File: src/rtl/compress_channel_sequencer_if.sv
// rtl/compress_channel_sequencer_if.sv - pooled-beat, compressor, writeback and descriptor signals of the channel sequencer
interface compress_channel_sequencer_if #(
    parameter int POOL_W = 4,
    parameter int CH_W   = 6,
    parameter int CNT_W  = 8,
    parameter int ADDR_W = 12
);
    logic              cfg_start;
    logic [CH_W-1:0]   cfg_num_ch;
    logic [ADDR_W-1:0] cfg_base_addr;
    logic [POOL_W-1:0] in_lane_valid;
    logic              in_ready;
    logic              compress_restart;
    logic [POOL_W-1:0] cu_lane_valid;
    logic [CNT_W-1:0]  cu_count;
    logic              cu_count_valid;
    logic              wr_en;
    logic [ADDR_W-1:0] wr_addr;
    logic              desc_valid;
    logic              desc_ready;
    logic [CH_W-1:0]   desc_ch;
    logic [ADDR_W-1:0] desc_base;
    logic [CNT_W-1:0]  desc_count;
    logic              busy;
    logic              done;
    logic              err_align;
    logic              err_count;

    modport slave (
        input  cfg_start, cfg_num_ch, cfg_base_addr, in_lane_valid,
               cu_lane_valid, cu_count, cu_count_valid, desc_ready,
        output in_ready, compress_restart, wr_en, wr_addr, desc_valid,
               desc_ch, desc_base, desc_count, busy, done, err_align, err_count
    );

    modport master (
        output cfg_start, cfg_num_ch, cfg_base_addr, in_lane_valid,
               cu_lane_valid, cu_count, cu_count_valid, desc_ready,
        input  in_ready, compress_restart, wr_en, wr_addr, desc_valid,
               desc_ch, desc_base, desc_count, busy, done, err_align, err_count
    );
endinterface

File: src/rtl/compress_channel_sequencer.sv
// rtl/compress_channel_sequencer.sv - per-channel compressor restart, packed write addressing and descriptor FIFO
module compress_channel_sequencer #(
    parameter int POOL_W     = 4,
    parameter int CH_ELEMS   = 64,
    parameter int CH_W       = 6,
    parameter int CNT_W      = 8,
    parameter int ADDR_W     = 12,
    parameter int DESC_DEPTH = 4
) (
    input  logic clk,
    input  logic rst,
    compress_channel_sequencer_if.slave bus
);
    localparam int PW = $clog2(POOL_W + 1);
    localparam int EW = $clog2(CH_ELEMS + POOL_W);
    localparam int AW = $clog2(DESC_DEPTH);
    localparam int FW = AW + 2;
    localparam logic [EW-1:0] L_CH    = EW'(CH_ELEMS);
    localparam logic [FW-1:0] L_DEPTH = FW'(DESC_DEPTH);

    typedef enum logic [1:0] {S_IDLE, S_RUN, S_DRAIN, S_DONE} state_t;

    state_t            r_state;
    logic [CH_W-1:0]   r_num_ch;
    logic [CH_W-1:0]   r_ch;
    logic [EW-1:0]     r_elem_cnt;
    logic              r_pending;
    logic [CH_W-1:0]   r_pend_ch;
    logic [ADDR_W-1:0] r_pend_base;
    logic [ADDR_W-1:0] r_cur_base;
    logic [ADDR_W-1:0] r_ptr;
    logic [CNT_W-1:0]  r_loc_cnt;
    logic              r_busy;
    logic              r_done;
    logic              r_err_align;
    logic              r_err_count;

    logic [CH_W-1:0]   r_mem_ch    [DESC_DEPTH];
    logic [ADDR_W-1:0] r_mem_base  [DESC_DEPTH];
    logic [CNT_W-1:0]  r_mem_count [DESC_DEPTH];
    logic [AW-1:0]     r_wr_idx;
    logic [AW-1:0]     r_rd_idx;
    logic [FW-1:0]     r_fifo_cnt;

    logic [PW-1:0]     w_in_pop;
    logic [PW-1:0]     w_cu_pop;
    logic [EW-1:0]     w_sum;
    logic              w_active;
    logic              w_in_ready;
    logic              w_accept;
    logic              w_restart;
    logic              w_push;
    logic              w_desc_valid;
    logic              w_pop;
    logic              w_wr_en;
    logic [ADDR_W-1:0] w_ptr_next;

    always_comb begin
        w_in_pop = '0;
        w_cu_pop = '0;
        for (int i = 0; i < POOL_W; i++) begin
            w_in_pop = w_in_pop + PW'(bus.in_lane_valid[i]);
            w_cu_pop = w_cu_pop + PW'(bus.cu_lane_valid[i]);
        end
    end

    // A pending descriptor reserves its FIFO slot so the push one cycle later always fits.
    assign w_active     = (r_state != S_IDLE);
    assign w_in_ready   = (r_state == S_RUN) && ((r_fifo_cnt + FW'(r_pending)) < L_DEPTH);
    assign w_accept     = w_in_ready && (|bus.in_lane_valid);
    assign w_sum        = r_elem_cnt + EW'(w_in_pop);
    assign w_restart    = w_accept && (w_sum >= L_CH);
    assign w_push       = bus.cu_count_valid && r_pending;
    assign w_desc_valid = (r_fifo_cnt != '0);
    assign w_pop        = w_desc_valid && bus.desc_ready;
    assign w_wr_en      = w_active && (|bus.cu_lane_valid);
    assign w_ptr_next   = w_wr_en ? (r_ptr + ADDR_W'(w_cu_pop)) : r_ptr;

    assign bus.in_ready         = w_in_ready;
    assign bus.compress_restart = w_restart;
    assign bus.wr_en            = w_wr_en;
    assign bus.wr_addr          = r_ptr;
    assign bus.desc_valid       = w_desc_valid;
    assign bus.desc_ch          = w_desc_valid ? r_mem_ch[r_rd_idx]    : '0;
    assign bus.desc_base        = w_desc_valid ? r_mem_base[r_rd_idx]  : '0;
    assign bus.desc_count       = w_desc_valid ? r_mem_count[r_rd_idx] : '0;
    assign bus.busy             = r_busy;
    assign bus.done             = r_done;
    assign bus.err_align        = r_err_align;
    assign bus.err_count        = r_err_count;

    always_ff @(posedge clk) begin
        if (rst) begin
            r_state     <= S_IDLE;
            r_num_ch    <= '0;
            r_ch        <= '0;
            r_elem_cnt  <= '0;
            r_pending   <= 1'b0;
            r_pend_ch   <= '0;
            r_pend_base <= '0;
            r_cur_base  <= '0;
            r_ptr       <= '0;
            r_loc_cnt   <= '0;
            r_busy      <= 1'b0;
            r_done      <= 1'b0;
            r_err_align <= 1'b0;
            r_err_count <= 1'b0;
            r_wr_idx    <= '0;
            r_rd_idx    <= '0;
            r_fifo_cnt  <= '0;
        end else begin
            r_done <= 1'b0;
            case (r_state)
                S_IDLE: begin
                    if (bus.cfg_start) begin
                        r_num_ch   <= bus.cfg_num_ch;
                        r_ptr      <= bus.cfg_base_addr;
                        r_cur_base <= bus.cfg_base_addr;
                        r_ch       <= '0;
                        r_elem_cnt <= '0;
                        r_loc_cnt  <= '0;
                        r_busy     <= 1'b1;
                        r_state    <= S_RUN;
                    end
                end
                S_RUN: begin
                    if (w_restart && (r_ch == r_num_ch)) r_state <= S_DRAIN;
                end
                S_DRAIN: begin
                    if (w_push) begin
                        r_done  <= 1'b1;
                        r_state <= S_DONE;
                    end
                end
                default: begin
                    r_busy  <= 1'b0;
                    r_state <= S_IDLE;
                end
            endcase

            // An overshooting beat carries its excess elements into the next channel.
            if (w_accept) r_elem_cnt <= w_restart ? (w_sum - L_CH) : w_sum;

            if (w_restart) begin
                r_ch        <= r_ch + CH_W'(1);
                r_pend_ch   <= r_ch;
                r_pend_base <= r_cur_base;
                r_cur_base  <= w_ptr_next;
                if (w_sum != L_CH) r_err_align <= 1'b1;
            end
            r_pending <= w_restart || (r_pending && !bus.cu_count_valid);

            if (w_active) begin
                r_ptr     <= w_ptr_next;
                r_loc_cnt <= w_push ? CNT_W'(w_cu_pop) : (r_loc_cnt + CNT_W'(w_cu_pop));
            end
            if (w_push && (r_loc_cnt != bus.cu_count)) r_err_count <= 1'b1;

            if (w_push) r_wr_idx <= r_wr_idx + AW'(1);
            if (w_pop)  r_rd_idx <= r_rd_idx + AW'(1);
            r_fifo_cnt <= r_fifo_cnt + FW'(w_push) - FW'(w_pop);
        end
    end

    always_ff @(posedge clk) begin
        if (w_push) begin
            r_mem_ch[r_wr_idx]    <= r_pend_ch;
            r_mem_base[r_wr_idx]  <= r_pend_base;
            r_mem_count[r_wr_idx] <= bus.cu_count;
        end
    end
endmodule

File: src/flat_wrapper.sv
// flat-port wrapper written by rule: the top's interface ports become plain ports
module compress_channel_sequencer_flat 
#(
    parameter int POOL_W     = 4,
    parameter int CH_ELEMS   = 64,
    parameter int CH_W       = 6,
    parameter int CNT_W      = 8,
    parameter int ADDR_W     = 12,
    parameter int DESC_DEPTH = 4
)
  (clk, rst, bus_cfg_start, bus_cfg_num_ch, bus_cfg_base_addr, bus_in_lane_valid, bus_cu_lane_valid, bus_cu_count, bus_cu_count_valid, bus_desc_ready, bus_in_ready, bus_compress_restart, bus_wr_en, bus_wr_addr, bus_desc_valid, bus_desc_ch, bus_desc_base, bus_desc_count, bus_busy, bus_done, bus_err_align, bus_err_count);
  compress_channel_sequencer_if #(.POOL_W(POOL_W), .CH_W(CH_W), .CNT_W(CNT_W), .ADDR_W(ADDR_W)) bus_i ();
  input  logic clk;
  input  logic rst;
  input wire logic [$bits(bus_i.cfg_start)-1:0] bus_cfg_start;
  input wire logic [$bits(bus_i.cfg_num_ch)-1:0] bus_cfg_num_ch;
  input wire logic [$bits(bus_i.cfg_base_addr)-1:0] bus_cfg_base_addr;
  input wire logic [$bits(bus_i.in_lane_valid)-1:0] bus_in_lane_valid;
  input wire logic [$bits(bus_i.cu_lane_valid)-1:0] bus_cu_lane_valid;
  input wire logic [$bits(bus_i.cu_count)-1:0] bus_cu_count;
  input wire logic [$bits(bus_i.cu_count_valid)-1:0] bus_cu_count_valid;
  input wire logic [$bits(bus_i.desc_ready)-1:0] bus_desc_ready;
  output wire logic [$bits(bus_i.in_ready)-1:0] bus_in_ready;
  output wire logic [$bits(bus_i.compress_restart)-1:0] bus_compress_restart;
  output wire logic [$bits(bus_i.wr_en)-1:0] bus_wr_en;
  output wire logic [$bits(bus_i.wr_addr)-1:0] bus_wr_addr;
  output wire logic [$bits(bus_i.desc_valid)-1:0] bus_desc_valid;
  output wire logic [$bits(bus_i.desc_ch)-1:0] bus_desc_ch;
  output wire logic [$bits(bus_i.desc_base)-1:0] bus_desc_base;
  output wire logic [$bits(bus_i.desc_count)-1:0] bus_desc_count;
  output wire logic [$bits(bus_i.busy)-1:0] bus_busy;
  output wire logic [$bits(bus_i.done)-1:0] bus_done;
  output wire logic [$bits(bus_i.err_align)-1:0] bus_err_align;
  output wire logic [$bits(bus_i.err_count)-1:0] bus_err_count;
  assign bus_i.cfg_start = bus_cfg_start;
  assign bus_i.cfg_num_ch = bus_cfg_num_ch;
  assign bus_i.cfg_base_addr = bus_cfg_base_addr;
  assign bus_i.in_lane_valid = bus_in_lane_valid;
  assign bus_i.cu_lane_valid = bus_cu_lane_valid;
  assign bus_i.cu_count = bus_cu_count;
  assign bus_i.cu_count_valid = bus_cu_count_valid;
  assign bus_i.desc_ready = bus_desc_ready;
  assign bus_in_ready = bus_i.in_ready;
  assign bus_compress_restart = bus_i.compress_restart;
  assign bus_wr_en = bus_i.wr_en;
  assign bus_wr_addr = bus_i.wr_addr;
  assign bus_desc_valid = bus_i.desc_valid;
  assign bus_desc_ch = bus_i.desc_ch;
  assign bus_desc_base = bus_i.desc_base;
  assign bus_desc_count = bus_i.desc_count;
  assign bus_busy = bus_i.busy;
  assign bus_done = bus_i.done;
  assign bus_err_align = bus_i.err_align;
  assign bus_err_count = bus_i.err_count;
  compress_channel_sequencer #(.POOL_W(POOL_W), .CH_ELEMS(CH_ELEMS), .CH_W(CH_W), .CNT_W(CNT_W), .ADDR_W(ADDR_W), .DESC_DEPTH(DESC_DEPTH)) u_core (.clk(clk), .rst(rst), .bus(bus_i));
endmodule
File: config.mk
export PLATFORM = asap7
export DESIGN_NAME = compress_channel_sequencer_flat
export DESIGN_NICKNAME = d
export VERILOG_FILES = /design/src/rtl/compress_channel_sequencer_if.sv /design/src/rtl/compress_channel_sequencer.sv /design/src/flat_wrapper.sv
export SDC_FILE = /design/constraint.sdc
export NUM_CORES = 1
export LEC_CHECK = 0
export ABC_AREA = 1
export BUFFER_PORTS_ARGS = -buffer_cell BUFx3_ASAP7_75t_R
export CAP_MARGIN = 20
export CORE_AREA = 1.2 1.2 16.7 16.9
export CORNER = TC
export CTS_CLUSTER_DIAMETER = 20
export DETAILED_ROUTE_END_ITERATION = 12
export DIE_AREA = 0 0 17.9 18.1
export PLACE_DENSITY = 0.8
export SKIP_LAST_GASP = 1
export SLEW_MARGIN = 20
export SYNTH_ARGS = -nofsm -noshare
export SYNTH_HDL_FRONTEND = slang
export SYNTH_SLANG_ARGS = --single-unit
File: constraint.sdc
# times in ps, capacitances in fF
create_clock -name clk -period 1598 [get_ports clk]
set_input_delay 399.5 -clock clk [delete_from_list [all_inputs] [get_ports clk]]
set_output_delay 399.5 -clock clk [all_outputs]
set_load 5 [all_outputs]
---- Word level (Yosys, flattened, before mapping) ----
Memory sizes are Yosys's and may differ from the RTL's. A register that Yosys moved wholly into a read port is not among the register bits.
Index checks and enable logic that the tools add are counted.
word-level totals
  register bits ........................... 84
  memory bits (writable) .................. 104
  memories ................................ 3
  output and inout bits ................... 46
  word-level logic and storage cells ...... 112
memory list
  name                words  bits a word  rd ports  clocked after Yosys merged registers in  wr ports  RTL line                          RTL
  u_core.r_mem_base   4      12           1         1                                        1         compress_channel_sequencer.sv:39  logic [ADDR_W-1:0] r_mem_base [DESC_DEPTH];
  u_core.r_mem_count  4      8            1         1                                        1         compress_channel_sequencer.sv:40  logic [CNT_W-1:0] r_mem_count [DESC_DEPTH];
  u_core.r_mem_ch     4      6            1         1                                        1         compress_channel_sequencer.sv:38  logic [CH_W-1:0] r_mem_ch [DESC_DEPTH];
operators by class
  add/subtract/negate cells ............... 16
  bitwise operators ....................... 2
  multiplexer cells ....................... 33
  reduce and logical (&&, ||, !) cells .... 31
  eq/ne operators ......................... 8
  magnitude comparators ................... 2
operator list
  cell                                                        number
  two-way mux 12 bit                                          6
  two-way mux 8 bit                                           5
  two-way mux 7 bit                                           4
  two-way mux 6 bit                                           4
  two-way mux 2 bit                                           9
  nonzero test 2 bit                                          7
  adder 12 x 3 -> 12 bit                                      1
  adder 3 x 1 -> 3 bit                                        4
  AND reduction 2 bit                                         6
  logical AND 1 bit                                           9
  adder 4 x 1 -> 4 bit                                        2
  adder 8 x 3 -> 8 bit                                        1
  != test 8 bit                                               1
  OR reduction 4 bit                                          2
  adder 7 x 3 -> 7 bit                                        1
  greater-or-equal comparator 7 bit, second input constant    1
  != test 7 bit, second input constant                        1
  subtractor 7 bit, second input constant                     1
  adder 6 x 1 -> 6 bit, second input constant                 1
  equality test 6 bit                                         1
  case mux 2 bit (3 select lines)                             1
  adder 1 x 1 -> 2 bit                                        2
  adder 2 x 1 -> 2 bit, second input constant                 2
  less-than comparator 4 x 3 -> 1 bit, second input constant  1
  other kinds (14)                                            19

---- Logic depth before layout (Yosys ltp) ----
Gate-level depths: netlist of run 1.
  word-level depth ........................ 9
  mapped depth ............................ 14

---- Least setup slack after synthesis of run 1 ----
OpenSTA, ideal clock, no wires.
  path type ............................... in2out
  start point ............................. in bus_in_lane_valid[1]
  end point ............................... out bus_compress_restart
  stages on the path ...................... 11
  data arrival time ....................... 745.1 ps
  path slack .............................. 453.4 ps
  path through ............................ INVx1 FAx1 NAND2x2 NOR2x1 NAND2x2 OAI21x1 OAI21x1 NOR2x2 NAND2x2 INVx4 BUFx6f
on the way
  cells in the longest elaborated chain, start to end .. 6
ends and longest elaborated chain
  what                                RTL line                          RTL
  start, declared                     flat_wrapper.sv:18                input wire logic [$bits(bus_i.in_lane_valid)-1:0] bus_in_lane_valid;
  adder 1 x 1 -> 2 bit                compress_channel_sequencer.sv:62  w_in_pop = w_in_pop + PW'(bus.in_lane_valid[i]);
  adder 3 x 1 -> 3 bit (2 in series)  compress_channel_sequencer.sv:62
  adder 7 x 3 -> 7 bit                compress_channel_sequencer.sv:71  assign w_sum = r_elem_cnt + EW'(w_in_pop);
  greater-or-equal comparator 7 bit   compress_channel_sequencer.sv:72  assign w_restart = w_accept && (w_sum >= L_CH);
  logical AND 1 bit (*)               compress_channel_sequencer.sv:72
  end, declared                       flat_wrapper.sv:24                output wire logic [$bits(bus_i.compress_restart)-1:0] bus_compress_restart;
Every way passes the cells marked *; elsewhere a longest branch is shown, timed or not.

---- Worst setup path after layout of run 1 ----
  start point ............................. in bus_in_lane_valid[0]
  end point ............................... out bus_compress_restart
The elaborated chain is that of the path after synthesis.

==> insert_results.sql, run 1 <==
INSERT INTO impl_metrics (metric_group, metric, value, unit) VALUES
('run_status', 'outcome', 'finished, final reports clean', ''),
('clock_network', 'clkLatencyLatePin', '93', 'ps'),
('clock_network', 'clock_slew_at_the_register_clock_pins_of_the_worst_setup_and_hold_paths', '18', 'ps'),
('sta', 'fmaxAchievable', '770', 'MHz'),
('clock_network', 'cts_post_setup_buffers_inserted', '0', ''),
('sta', 'setup_viol_count_final', '0', ''),
('grt', 'first_global_vias', '8409', ''),
('clock_network', 'cts_tree', 'done', ''),
('synthesis', 'postSynthAreaPerCell', '0.126', 'um^2'),
('floorplan', 'core_area', '238', 'um^2'),
('floorplan', 'die_width', '17.9', 'um'),
('grt', 'residual_overflow_from_global_routing', '0', ''),
('synthesis', 'register_area_share_after_synthesis', '0.406', ''),
('drt', 'routed_wl', '2.44', 'mm'),
('clock_network', 'ctsResizeCount', '0', ''),
('drt', 'wl_m2', '1.00', 'mm'),
('setup_path', 'critPathLaunchType', 'input port', ''),
('sta', 'final.setup_skew', '14.2', 'ps'),
('power', 'totalPowerFinal', '0.431', 'mW'),
('sta', 'finalMaxSlewViolations', '0', ''),
('floorplan', 'dieArea', '324', 'um^2'),
('setup_path', 'cp.arrival', '900', 'ps'),
('clock_network', 'maximum_level_of_the_cts_h_tree', '4', ''),
('synthesis', 'synthesis.instances', '1076', ''),
('sta', 'finalSetupTns', '0', 'ps'),
('sta', 'layout_worst_path_cycle_share', '0.813', ''),
('grt', 'wire_length_of_the_first_global_routing_pass', '3.98', 'mm'),
('clock_network', 'hold_buffers', '0', ''),
('power', 'power_density_normalized_to_cell_area', '2910', 'mW/mm^2'),
('floorplan', 'floorplan.initialDensity', '0.571', ''),
('finish', 'insertedDiodeCount', '0', ''),
('synthesis', 'cell_area_synth', '136', 'um^2'),
('flow_run', 'timing.max_cap.violations', '0', ''),
('power', 'ir_drop', '1.15', 'mV'),
('drt', 'drt.antenna.violating_nets', '0', ''),
('sta', 'timing.final.hold_violations', '0', ''),
('synthesis', 'synth_fp_nets', '1122', ''),
('power', 'share_of_power_burned_in_combinational_logic', '0.352', ''),
('clock_network', 'cts_root_buffer', 'BUFx4_ASAP7_75t_R', ''),
('setup_path', 'critical_path_required', '1199', 'ps'),
('finish', 'area_growth_syn_to_layout', '9.20', '%'),
('finish', 'mostFrequentLayoutCell', 'AO21x1_ASAP7_75t_R', ''),
('power', 'power.sequential.fraction', '0.361', ''),
('drt', 'detailroute.wirelength.m4', '209', 'um'),
('power', 'total_leakage_power', '136', 'nW'),
('finish', 'top_library_cells_by_usage_in_the_layout_fill_and_taps_aside', 'AO21x1_ASAP7_75t_R (244), DFFHQNx1_ASAP7_75t_R (189), NOR2x1_ASAP7_75t_R (142)', ''),
('finish', 'layout.filler_cells', '1232', ''),
('clock_network', 'cts_inserted_buffers', '17', ''),
('drt', 'drt_first_iter_violations', '149', ''),
('power', 'switching_share_of_power', '0.352', ''),
('placed_design', 'io_buffer_count', '84', ''),
('drt', 'routedWlPerCell', '1.95', 'um'),
('synthesis', 'yosys-top-cells-area', 'DFFHQNx1_ASAP7_75t_R (41%), AO21x1_ASAP7_75t_R (16%), NOR2x1_ASAP7_75t_R (9.1%)', ''),
('floorplan', 'placementRows', '57', ''),
('floorplan', 'die_h', '18.1', 'um'),
('finish', 'drive_above_1_share', '0.217', ''),
('synthesis', 'synth.largest_area_cell', 'DFFHQNx1_ASAP7_75t_R', ''),
('clock_network', 'cts.sink_count', '189', ''),
('sta', 'setup_repair_after_global_routing_missed_its_margin', 'false', ''),
('synthesis', 'synth_top_area_share', '0.406', ''),
('hold_path', 'worstHoldPathType', 'reg2reg', ''),
('placed_design', 'place.detailed.hpwl', '1.62', 'mm'),
('power', 'p_int', '0.279', 'mW'),
('drt', 'route.vias.total', '8986', ''),
('drt', 'post-route-drc-count', '0', ''),
('floorplan', 'top_level_ports', '85', ''),
('placed_design', 'gp_routability_congestion', '0.537', ''),
('power', 'power_switching', '0.152', 'mW'),
('synthesis', 'ys_warn_count', '1', ''),
('grt', 'grt_max_degree', '54', ''),
('drt', 'via_per_inst', '7.19', '');
## synth_stat cells
library cell and number:
XNOR2x2_ASAP7_75t_R 7, AND3x1_ASAP7_75t_R 35, BUFx2_ASAP7_75t_R 59, AOI211x1_ASAP7_75t_R 2, BUFx12f_ASAP7_75t_R 2, AO21x1_ASAP7_75t_R 244
AND2x4_ASAP7_75t_R 2, INVx4_ASAP7_75t_R 1, NAND2x1_ASAP7_75t_R 33, OA21x2_ASAP7_75t_R 58, AOI22x1_ASAP7_75t_R 3, FAx1_ASAP7_75t_R 7
NOR3x1_ASAP7_75t_R 1, NOR2x2_ASAP7_75t_R 2, XOR2x2_ASAP7_75t_R 15, AND2x2_ASAP7_75t_R 26, INVx2_ASAP7_75t_R 2, BUFx6f_ASAP7_75t_R 2
AO32x1_ASAP7_75t_R 2, OR4x1_ASAP7_75t_R 3, NAND2x2_ASAP7_75t_R 7, OA211x2_ASAP7_75t_R 2, INVx1_ASAP7_75t_R 104, DFFHQNx1_ASAP7_75t_R 189
OAI22x1_ASAP7_75t_R 2, NAND3x1_ASAP7_75t_R 4, AO22x1_ASAP7_75t_R 5, OR3x1_ASAP7_75t_R 13, NOR2x1_ASAP7_75t_R 142, OAI21x1_ASAP7_75t_R 20
AOI21x1_ASAP7_75t_R 81, AND5x1_ASAP7_75t_R 1
## layer usage
metal	track usage	share of wire
M4	0.0271	0.086
M3	0.186	0.48
M5	0.0202	0.021
M6	0	0
M7	0	0
M2	0.220	0.41
## power groups by stage
stage	Clock [mW]	Combinational, mW	Sequential (mW)
finish	0.124	0.152	0.156
global route	0.129	0.159	0.156
CTS	0.124	0.153	0.156
detailed placement	0	0.153	0.161
global placement	0	0.152	0.161
floorplan	0	0.117	0.159
## layout make-up
class,instances,area [um^2],share of cell area
Clock buffer,21,4.80,0.0323
Clock inverter,11,1.52,0.0102
Inverter,107,4.77,0.0322
Multi-Input combinational cell,717,70.8,0.478
Sequential cell,189,55.1,0.372
Tap cell,114,3.32,0.0224
Timing Repair Buffer,91,7.96,0.0537
## stage by stage
step	hold WS, ps	area (um^2)	worst slack [ps]	utilization	std cells
2_1_floorplan	51.0	136	453	-	1076
3_3_place_gp	52.0	142	303	0.597	1218
3_5_place_dp	52.3	142	297	0.597	1218
4_1_cts	46.8	148	297	0.624	1250
5_1_grt	42.4	148	279	0.624	1250
6_report	38.5	148	299	0.624	1250
## registers in the layout (all words and copies together) (netlist names), 4 cells and up, named ones only
register / count
u_core.r_mem_count: 32
u_core.r_ch: 6
u_core.r_loc_cnt: 8
u_core.bus.wr_addr: 12
u_core.r_cur_base: 12
u_core.r_mem_base: 48
u_core.r_fifo_cnt: 4
u_core.r_pend_base: 12
u_core.r_mem_ch: 24
u_core.r_elem_cnt: 6
u_core.r_num_ch: 6
u_core.r_pend_ch: 6
## critical path, cell delays in order
cell and delay, ps:
BUFx3_ASAP7_75t_R 18, INVx1_ASAP7_75t_R 14, FAx1_ASAP7_75t_R 124, NAND2x2_ASAP7_75t_R 55, NOR2x1_ASAP7_75t_R 34, NAND2x2_ASAP7_75t_R 21, OAI21x1_ASAP7_75t_R 18, OAI21x1_ASAP7_75t_R 25
NOR2x2_ASAP7_75t_R 19, NAND2x2_ASAP7_75t_R 55, INVx4_ASAP7_75t_R 67, BUFx3_ASAP7_75t_R 46
## cells by family after synthesis
kind of cell | count (synthesis) | synth area share
flip-flops | 189 | 0.406
AND/OR/NAND/NOR | 269 | 0.181
XOR/XNOR | 22 | 0.0260
adder cells (fa/ha/maj) | 7 | 0.0105
buffers and inverters | 170 | 0.0727
AO/OA/AOI/OAI | 419 | 0.304
## path summary, 6_finish.rpt
path	from	to	slack [ps]	cells past startpoint
worst min register to register	u_core.r_cur_base[5]	u_core.r_pend_base[5]	38	1
worst max register to register	u_core.r_pending	u_core.r_pend_base[2]	1182	8
worst min-delay path	u_core.r_cur_base[5]	u_core.r_pend_base[5]	38	1
worst max-delay path	bus_in_lane_valid[0]	bus_compress_restart	299	12
(Power assumes the default switching activity.)
==> inputs of run 2 (changes only) <==
--- a/config.mk
+++ b/config.mk
@@ -8,12 +8,12 @@
 export ABC_AREA = 1
 export BUFFER_PORTS_ARGS = -buffer_cell BUFx3_ASAP7_75t_R
 export CAP_MARGIN = 20
-export CORE_AREA = 1.2 1.2 16.7 16.9
+export CORE_AREA = 1.2 1.2 17.2 17.4
 export CORNER = TC
 export CTS_CLUSTER_DIAMETER = 20
 export DETAILED_ROUTE_END_ITERATION = 12
-export DIE_AREA = 0 0 17.9 18.1
-export PLACE_DENSITY = 0.8
+export DIE_AREA = 0 0 18.4 18.6
+export PLACE_DENSITY = 0.79
 export SKIP_LAST_GASP = 1
 export SLEW_MARGIN = 20
 export SYNTH_ARGS = -nofsm -noshare
==> constraint.sdc (replaced) <==
# times in ps, capacitances in fF
create_clock -name clk -period 1140 [get_ports clk]
set_input_delay 285 -clock clk [delete_from_list [all_inputs] [get_ports clk]]
set_output_delay 285 -clock clk [all_outputs]
set_load 5 [all_outputs]
==> run 2 against run 1 <==
Net effect: critical path type unchanged; sequential cell count is the same; via count fell by 1.1%; clock skew down 7.7 ps; critical endpoint unchanged; largest cell class unchanged; routed wire length increased by 0.74%; clock-buffer cell count increased by 6; worst setup slack lost 240 ps.
==> insert_results.sql, run 2 (synthesis results as in run 1) <==
INSERT INTO impl_metrics (metric_group, metric, value, unit) VALUES
('grt', 'grt_use_total', '0.0881', ''),
('sta', 'worst_margin_pin_slew', '215', 'ps'),
('setup_path', 'crit-reg2reg-launch', 'u_core.r_fifo_cnt[1]', ''),
('clock_network', 'cts_inserted_buffers', '17', ''),
('power', 'total_leakage_power', '136', 'nW'),
('finish', 'regMostFlops', 'u_core.r_mem_base', ''),
('setup_path', 'endpoint_kind', 'primary output', ''),
('hold_path', 'worstHoldPathType', 'reg2reg', ''),
('clock_network', 'hold_buffers', '0', ''),
('grt', 'grt_max_degree', '54', ''),
('finish', 'drive_above_1_share', '0.217', ''),
('setup_path', 'crit_path_kind', 'in2out', ''),
('sta', 'layout_setup_ws', '56.8', 'ps'),
('finish', 'top_library_cells_by_usage_in_the_layout_fill_and_taps_aside', 'AO21x1_ASAP7_75t_R (244), DFFHQNx1_ASAP7_75t_R (189), NOR2x1_ASAP7_75t_R (142)', ''),
('drt', 'via_per_inst', '7.08', ''),
('clock_network', 'cts_post_setup_buffers_inserted', '0', ''),
('setup_path', 'critPathLaunchType', 'input port', ''),
('placed_design', 'io_buffer_count', '84', ''),
('clock_network', 'ctsResizeCount', '0', ''),
('setup_path', 'critical_path_required', '855', 'ps'),
('sta', 'finalMaxSlewViolations', '0', ''),
('clock_network', 'cts_root_buffer', 'BUFx4_ASAP7_75t_R', ''),
('grt', 'residual_overflow_from_global_routing', '0', ''),
('drt', 'route.vias.total', '8887', ''),
('clock_network', 'cts_tree', 'done', ''),
('drt', 'drt.antenna.violating_nets', '0', ''),
('finish', 'area_growth_syn_to_layout', '8.90', '%'),
('sta', 'layout_worst_path_cycle_share', '0.950', ''),
('finish', 'insertedDiodeCount', '0', ''),
('finish', 'final_design_area_no_fill', '148', 'um^2'),
('hold_path', 'worst_hold_startpoint', 'u_core.r_cur_base[6]', ''),
('hold_path', 'timing.hold.worst_path_depth', '1', ''),
('setup_path', 'regToRegSetupSlack', '724', 'ps'),
('drt', 'post-route-drc-count', '0', ''),
('clock_network', 'cts_max_path_buffers', '2', ''),
('setup_path', 'reg2reg_depth', '8', ''),
('clock_network', 'cts.sink_count', '189', ''),
('drt', 'routed_wl', '2.45', 'mm'),
('floorplan', 'die_width', '18.4', 'um'),
('grt', 'first_global_vias', '8272', ''),
('finish', 'layout.filler_cells', '1337', ''),
('placed_design', 'place.detailed.hpwl', '1.65', 'mm'),
('floorplan', 'placementRows', '59', ''),
('setup_path', 'crit_fanout', '37', ''),
('finish', 'postLayoutCoreUtil', '0.583', ''),
('floorplan', 'floorplan.initialDensity', '0.535', ''),
('clock_network', 'clkLatencyLatePin', '87', 'ps'),
('placed_design', 'place_ws', '61.8', 'ps'),
('floorplan', 'core_area', '254', 'um^2'),
('floorplan', 'top_level_ports', '85', ''),
('hold_path', 'worstHoldEndpoint', 'u_core.r_pend_base[6]', ''),
('clock_network', 'clock_slew_at_the_register_clock_pins_of_the_worst_setup_and_hold_paths', '17', 'ps'),
('grt', 'wire_length_of_the_first_global_routing_pass', '4.02', 'mm'),
('setup_path', 'cp.arrival', '798', 'ps'),
('setup_path', 'timing.rr.end', 'u_core.r_pend_base[4]', ''),
('sta', 'fin_crit', '1083', 'ps'),
('sta', 'setup_repair_after_global_routing_missed_its_margin', 'false', ''),
('finish', 'registers_with_the_most_flip_flops', 'u_core.r_mem_base (48), u_core.r_mem_count (32), u_core.r_mem_ch (24)', ''),
('floorplan', 'dieArea', '342', 'um^2'),
('power', 'power_density_normalized_to_cell_area', '4050', 'mW/mm^2'),
('clock_network', 'maximum_level_of_the_cts_h_tree', '4', ''),
('sta', 'fmaxAchievable', '923', 'MHz'),
('finish', 'nNetsFinal', '1170', ''),
('drt', 'drt_pre_antenna_iters', '4', ''),
('drt', 'routedWlPerCell', '1.95', 'um'),
('finish', 'mostFrequentLayoutCell', 'AO21x1_ASAP7_75t_R', ''),
('sta', 'setup_viol_count_final', '0', ''),
('placed_design', 'postPlaceCellArea', '142', 'um^2'),
('sta', 'finalSetupTns', '0', 'ps'),
('sta', 'max_slew_margin_vs_limit', '0.327', ''),
('sta', 'final.setup_skew', '6.56', 'ps'),
('power', 'ir_drop', '1.83', 'mV'),
('run_status', 'outcome', 'finished, final reports clean', ''),
('placed_design', 'gp_routability_congestion', '0.536', ''),
('sta', 'timing.final.hold_violations', '0', ''),
('drt', 'drt_first_iter_violations', '135', ''),
('sta', 'worst_hold_margin', '48.7', 'ps'),
('flow_run', 'timing.max_cap.violations', '0', ''),
('floorplan', 'die_h', '18.6', 'um'),
('finish', 'largest_register_ffs', '48', '');
## run 2: cell types whose count changed in the layout (fill, tap and decap cells not counted)
cell	change
CKINVDCx6p67_ASAP7_75t_R	-1
CKINVDCx5p33_ASAP7_75t_R	-1
BUFx3_ASAP7_75t_R	+1
INVx5_ASAP7_75t_R	-1
BUFx24_ASAP7_75t_R	-1
BUFx4f_ASAP7_75t_R	+3
INVx6_ASAP7_75t_R	-2
BUFx2_ASAP7_75t_R	+2
INVx3_ASAP7_75t_R	-1
BUFx10_ASAP7_75t_R	+2
## run 2: power breakdown
| group | internal, mW | total, mW | switching (mW) |
|---|---|---|---|
| registers | 0.210 | 0.217 | 0.00740 |
| clock network | 0.0963 | 0.168 | 0.0716 |
| logic | 0.0872 | 0.214 | 0.127 |
## run 2: worst max path at each step
| stage | to | cells after the start | slack [ps] | startpoint |
|---|---|---|---|---|
| after floorplan | bus_compress_restart | 11 | 224 | bus_in_lane_valid[1] |
| after global placement | bus_compress_restart | 12 | 69 | bus_in_lane_valid[0] |
| after detailed placement | bus_compress_restart | 12 | 62 | bus_in_lane_valid[1] |
| after CTS | bus_compress_restart | 12 | 63 | bus_in_lane_valid[1] |
| after global routing | bus_compress_restart | 12 | 36 | bus_in_lane_valid[1] |
| final | bus_compress_restart | 12 | 57 | bus_in_lane_valid[1] |
## run 2: layout make-up
class / instances / area, um^2 / area share
tap: 118 / 3.44 / 0.0233
multi-input combinational: 717 / 70.8 / 0.479
clock buffer: 27 / 5.26 / 0.0356
sequential: 189 / 55.1 / 0.373
timing repair buffer: 92 / 8.05 / 0.0544
clock inverter: 5 / 0.437 / 0.00296
inverter: 107 / 4.77 / 0.0322
## run 2: worst max-delay path: stages
cell	delay (ps)
BUFx3_ASAP7_75t_R	17
INVx1_ASAP7_75t_R	15
FAx1_ASAP7_75t_R	125
NAND2x2_ASAP7_75t_R	56
NOR2x1_ASAP7_75t_R	34
NAND2x2_ASAP7_75t_R	21
OAI21x1_ASAP7_75t_R	18
OAI21x1_ASAP7_75t_R	25
NOR2x2_ASAP7_75t_R	19
NAND2x2_ASAP7_75t_R	58
INVx4_ASAP7_75t_R	64
BUFx3_ASAP7_75t_R	46
## run 2: per-stage QoR
step	std cells	total power, mW
2_1_floorplan	1076	0.387
3_3_place_gp	1223	0.439
3_5_place_dp	1223	0.440
4_1_cts	1255	0.603
5_1_grt	1255	0.617
6_report	1255	0.599
## run 2: metal layers
metal / global-route usage / vias up / wire length (um)
M2: 0.212 / 4774 / 1010
M3: 0.172 / 413 / 1160
M6: 0 / 0 / 0
M1: - / 3650 / -
M5: 0.0184 / 2 / 52
M4: 0.0277 / 48 / 225
M7: 0 / - / 0
==> inputs of run 3 (changes only) <==
--- a/config.mk
+++ b/config.mk
@@ -5,7 +5,7 @@
 export SDC_FILE = /design/constraint.sdc
 export NUM_CORES = 1
 export LEC_CHECK = 0
-export ABC_AREA = 1
+export ABC_AREA = 0
 export BUFFER_PORTS_ARGS = -buffer_cell BUFx3_ASAP7_75t_R
 export CAP_MARGIN = 20
 export CORE_AREA = 1.2 1.2 17.2 17.4
@@ -13,7 +13,7 @@
 export CTS_CLUSTER_DIAMETER = 20
 export DETAILED_ROUTE_END_ITERATION = 12
 export DIE_AREA = 0 0 18.4 18.6
-export PLACE_DENSITY = 0.79
+export PLACE_DENSITY = 0.8
 export SKIP_LAST_GASP = 1
 export SLEW_MARGIN = 20
 export SYNTH_ARGS = -nofsm -noshare
==> run 3 against run 2 <==
Net effect: critical path depth down 3; final cell count rose by 0.32%; sequential share of layout area down 0.64 points; largest cell class unchanged; global-route usage is essentially flat; via count increased by 4.6%; cell area is 1.8% higher; area after synthesis is 2.1% higher; die area is the same.
==> insert_results.sql, run 3 <==
INSERT INTO impl_metrics (metric_group, metric, value, unit) VALUES
('power', 'total_leakage_power', '146', 'nW'),
('finish', 'largest_register_ffs', '48', ''),
('drt', 'post-route-drc-count', '0', ''),
('sta', 'fmaxAchievable', '1080', 'MHz'),
('setup_path', 'endpoint_kind', 'primary output', ''),
('synthesis', 'synthesis.instances', '1088', ''),
('placed_design', 'gp_routability_congestion', '0.530', ''),
('sta', 'final.setup_skew', '6.20', 'ps'),
('synthesis', 'synthArstFlopShare', '0', ''),
('grt', 'wire_length_of_the_first_global_routing_pass', '4.06', 'mm'),
('power', 'ir_drop', '1.89', 'mV'),
('grt', 'first_global_vias', '8424', ''),
('synthesis', 'synth.largest_area_cell', 'DFFHQNx1_ASAP7_75t_R', ''),
('clock_network', 'cts_post_setup_buffers_inserted', '0', ''),
('clock_network', 'cts_tree', 'done', ''),
('hold_path', 'worstHoldPathType', 'reg2reg', ''),
('synthesis', 'postSynthAreaPerCell', '0.127', 'um^2'),
('drt', 'detailroute.wirelength.m3', '1.17', 'mm'),
('floorplan', 'die_width', '18.4', 'um'),
('grt', 'grt_use_total', '0.0883', ''),
('drt', 'drt_pre_antenna_iters', '4', ''),
('hold_path', 'timing.hold.worst_path_depth', '1', ''),
('finish', 'layout.filler_cells', '1284', ''),
('clock_network', 'cts_inserted_buffers', '17', ''),
('floorplan', 'placementRows', '59', ''),
('floorplan', 'floorplan.initialDensity', '0.547', ''),
('setup_path', 'crit_path_kind', 'in2out', ''),
('sta', 'setup_viol_count_final', '0', ''),
('finish', 'registers_with_the_most_flip_flops', 'u_core.r_mem_base (48), u_core.r_mem_count (32), u_core.r_mem_ch (24)', ''),
('drt', 'wl_m2', '1.03', 'mm'),
('finish', 'mostFrequentLayoutCell', 'DFFHQNx1_ASAP7_75t_R', ''),
('clock_network', 'cts.sink_count', '189', ''),
('power', 'power_density_normalized_to_cell_area', '3860', 'mW/mm^2'),
('finish', 'nNetsFinal', '1174', ''),
('synthesis', 'synth_seq_cells', '189', ''),
('synthesis', 'register_area_share_after_synthesis', '0.397', ''),
('grt', 'residual_overflow_from_global_routing', '0', ''),
('synthesis', 'yosys-top-cells-area', 'DFFHQNx1_ASAP7_75t_R (40%), NAND2x1_ASAP7_75t_R (8.8%), OA211x2_ASAP7_75t_R (8.2%)', ''),
('sta', 'finalSetupTns', '0', 'ps'),
('grt', 'grt_max_degree', '58', ''),
('setup_path', 'cp.arrival', '643', 'ps'),
('synthesis', 'ys_dominant_reg_cell', 'DFFHQNx1_ASAP7_75t_R', ''),
('synthesis', 'synth_fp_nets', '1134', ''),
('floorplan', 'die_h', '18.6', 'um'),
('setup_path', 'crit_fanout', '13', ''),
('finish', 'regMostFlops', 'u_core.r_mem_base', ''),
('synthesis', 'synth_top_area_share', '0.397', ''),
('drt', 'drt_first_iter_violations', '275', ''),
('power', 'totalPowerFinal', '0.580', 'mW'),
('setup_path', 'critical_path_required', '855', 'ps'),
('sta', 'layout_worst_path_cycle_share', '0.814', ''),
('finish', 'top_library_cells_by_usage_in_the_layout_fill_and_taps_aside', 'DFFHQNx1_ASAP7_75t_R (188), NAND2x1_ASAP7_75t_R (139), INVx1_ASAP7_75t_R (124)', ''),
('floorplan', 'dieArea', '342', 'um^2'),
('synthesis', 'ys_warn_count', '1', ''),
('clock_network', 'hold_buffers', '0', ''),
('finish', 'insertedDiodeCount', '0', ''),
('sta', 'setup_repair_after_global_routing_missed_its_margin', 'false', ''),
('clock_network', 'ctsResizeCount', '0', ''),
('clock_network', 'cts_max_path_buffers', '2', ''),
('flow_run', 'timing.max_cap.violations', '0', ''),
('drt', 'drt.antenna.violating_nets', '0', ''),
('drt', 'detailroute.wirelength.m4', '239', 'um'),
('clock_network', 'clock_slew_at_the_register_clock_pins_of_the_worst_setup_and_hold_paths', '18', 'ps'),
('sta', 'finalMaxSlewViolations', '0', ''),
('sta', 'timing.final.hold_violations', '0', ''),
('sta', 'max_slew_margin_vs_limit', '0.309', ''),
('sta', 'worst_margin_pin_slew', '221', 'ps'),
('setup_path', 'reg2reg_depth', '8', ''),
('clock_network', 'cts_root_buffer', 'BUFx4_ASAP7_75t_R', ''),
('sta', 'fin_crit', '928', 'ps'),
('synthesis', 'cell_area_synth', '139', 'um^2'),
('clock_network', 'clkLatencyLatePin', '86', 'ps'),
('clock_network', 'maximum_level_of_the_cts_h_tree', '4', ''),
('drt', 'routed_wl', '2.49', 'mm'),
('finish', 'area_growth_syn_to_layout', '8.53', '%'),
('placed_design', 'place.detailed.hpwl', '1.71', 'mm'),
('floorplan', 'top_level_ports', '85', ''),
('drt', 'routedWlPerCell', '1.98', 'um'),
('floorplan', 'core_area', '254', 'um^2'),
('synthesis', 'yosys.cell_types.count', '34', ''),
('synthesis', 'post-synth-top-count-cell', 'DFFHQNx1_ASAP7_75t_R', ''),
('synthesis', 'synth.cells.most_frequent', 'DFFHQNx1_ASAP7_75t_R (189), NAND2x1_ASAP7_75t_R (139), INVx1_ASAP7_75t_R (124)', ''),
('finish', 'final_design_area_no_fill', '151', 'um^2'),
('placed_design', 'postPlaceCellArea', '145', 'um^2'),
('drt', 'via_per_inst', '7.38', ''),
('drt', 'route.vias.total', '9292', ''),
('setup_path', 'critPathLaunchType', 'input port', ''),
('finish', 'drive_above_1_share', '0.358', ''),
('run_status', 'outcome', 'finished, final reports clean', ''),
('placed_design', 'io_buffer_count', '84', '');
run 3: cell count changes in the layout (fill, tap and decap cells not counted), moves of 29 or more:
cell,change
NAND2x1_ASAP7_75t_R,+106
AO21x1_ASAP7_75t_R,-179
AOI21x1_ASAP7_75t_R,-31
NOR2x1_ASAP7_75t_R,-108
OA21x2_ASAP7_75t_R,+29
OA211x2_ASAP7_75t_R,+96
run 3: logic make-up (layout without fill, tap and decap cells):
logic type      Yosys count  after routing  share of synthesized area
simple gates            322            322                      0.207
xor+xnor                 34             34                     0.0393
flops                   189            189                      0.397
fa+ha+maj                 8              8                     0.0112
compound gates          339            339                      0.266
buf+inv                 196            249                     0.0789
run 3: critical path, cell delays in order:
cell	delay (ps)
BUFx3_ASAP7_75t_R	15
INVx1_ASAP7_75t_R	16
FAx1_ASAP7_75t_R	78
XNOR2x2_ASAP7_75t_R	58
OA22x2_ASAP7_75t_R	30
OA31x2_ASAP7_75t_R	32
OR5x1_ASAP7_75t_R	55
INVx2_ASAP7_75t_R	35
BUFx3_ASAP7_75t_R	35
run 3: power by group:
part	switching, mW	internal [mW]	leakage, nW
logic	0.0957	0.0983	96.4
registers	0.0116	0.207	41.5
clock network	0.0750	0.0926	8.28
run 3: path summary, 6_finish.rpt:
path                    startpoint               endpoint  slack (ps)
max           bus_in_lane_valid[1]   bus_compress_restart         212
min          u_core.r_mem_ch[0][4]  u_core.r_mem_ch[0][4]          55
max reg2reg   u_core.r_fifo_cnt[3]   u_core.r_cur_base[2]         666
min reg2reg  u_core.r_mem_ch[0][4]  u_core.r_mem_ch[0][4]          55
run 3: area by class of cell:
cell class	count	area, um^2	share of cell area
clock inverters	9	0.831	0.00552
well taps	118	3.44	0.0229
clock buffers	23	4.84	0.0322
repair buffers	92	8.16	0.0542
inverters	125	5.48	0.0364
flip-flops and latches	189	55.1	0.366
multi-input cells	703	72.6	0.483
run 3: stage by stage:
step            util  hold slack (ps)  cells  setup WS [ps]
4_1_cts        0.592             54.9   1257            212
5_1_grt        0.593             55.9   1259            202
3_3_place_gp   0.570             54.5   1225            218
6_report       0.593             54.5   1259            212
3_5_place_dp   0.570             55.0   1225            213
2_1_floorplan      -             53.5   1088            251
run 3: routing by layer:
layer / vias to the layer above / GRT usage / part of all wire
M7: - / 0 / 0
M2: 5028 / 0.219 / 0.42
M4: 50 / 0.0248 / 0.096
M6: 0 / 0 / 0
M5: 0 / 0.0168 / 0.020
M1: 3736 / - / -
M3: 478 / 0.171 / 0.47
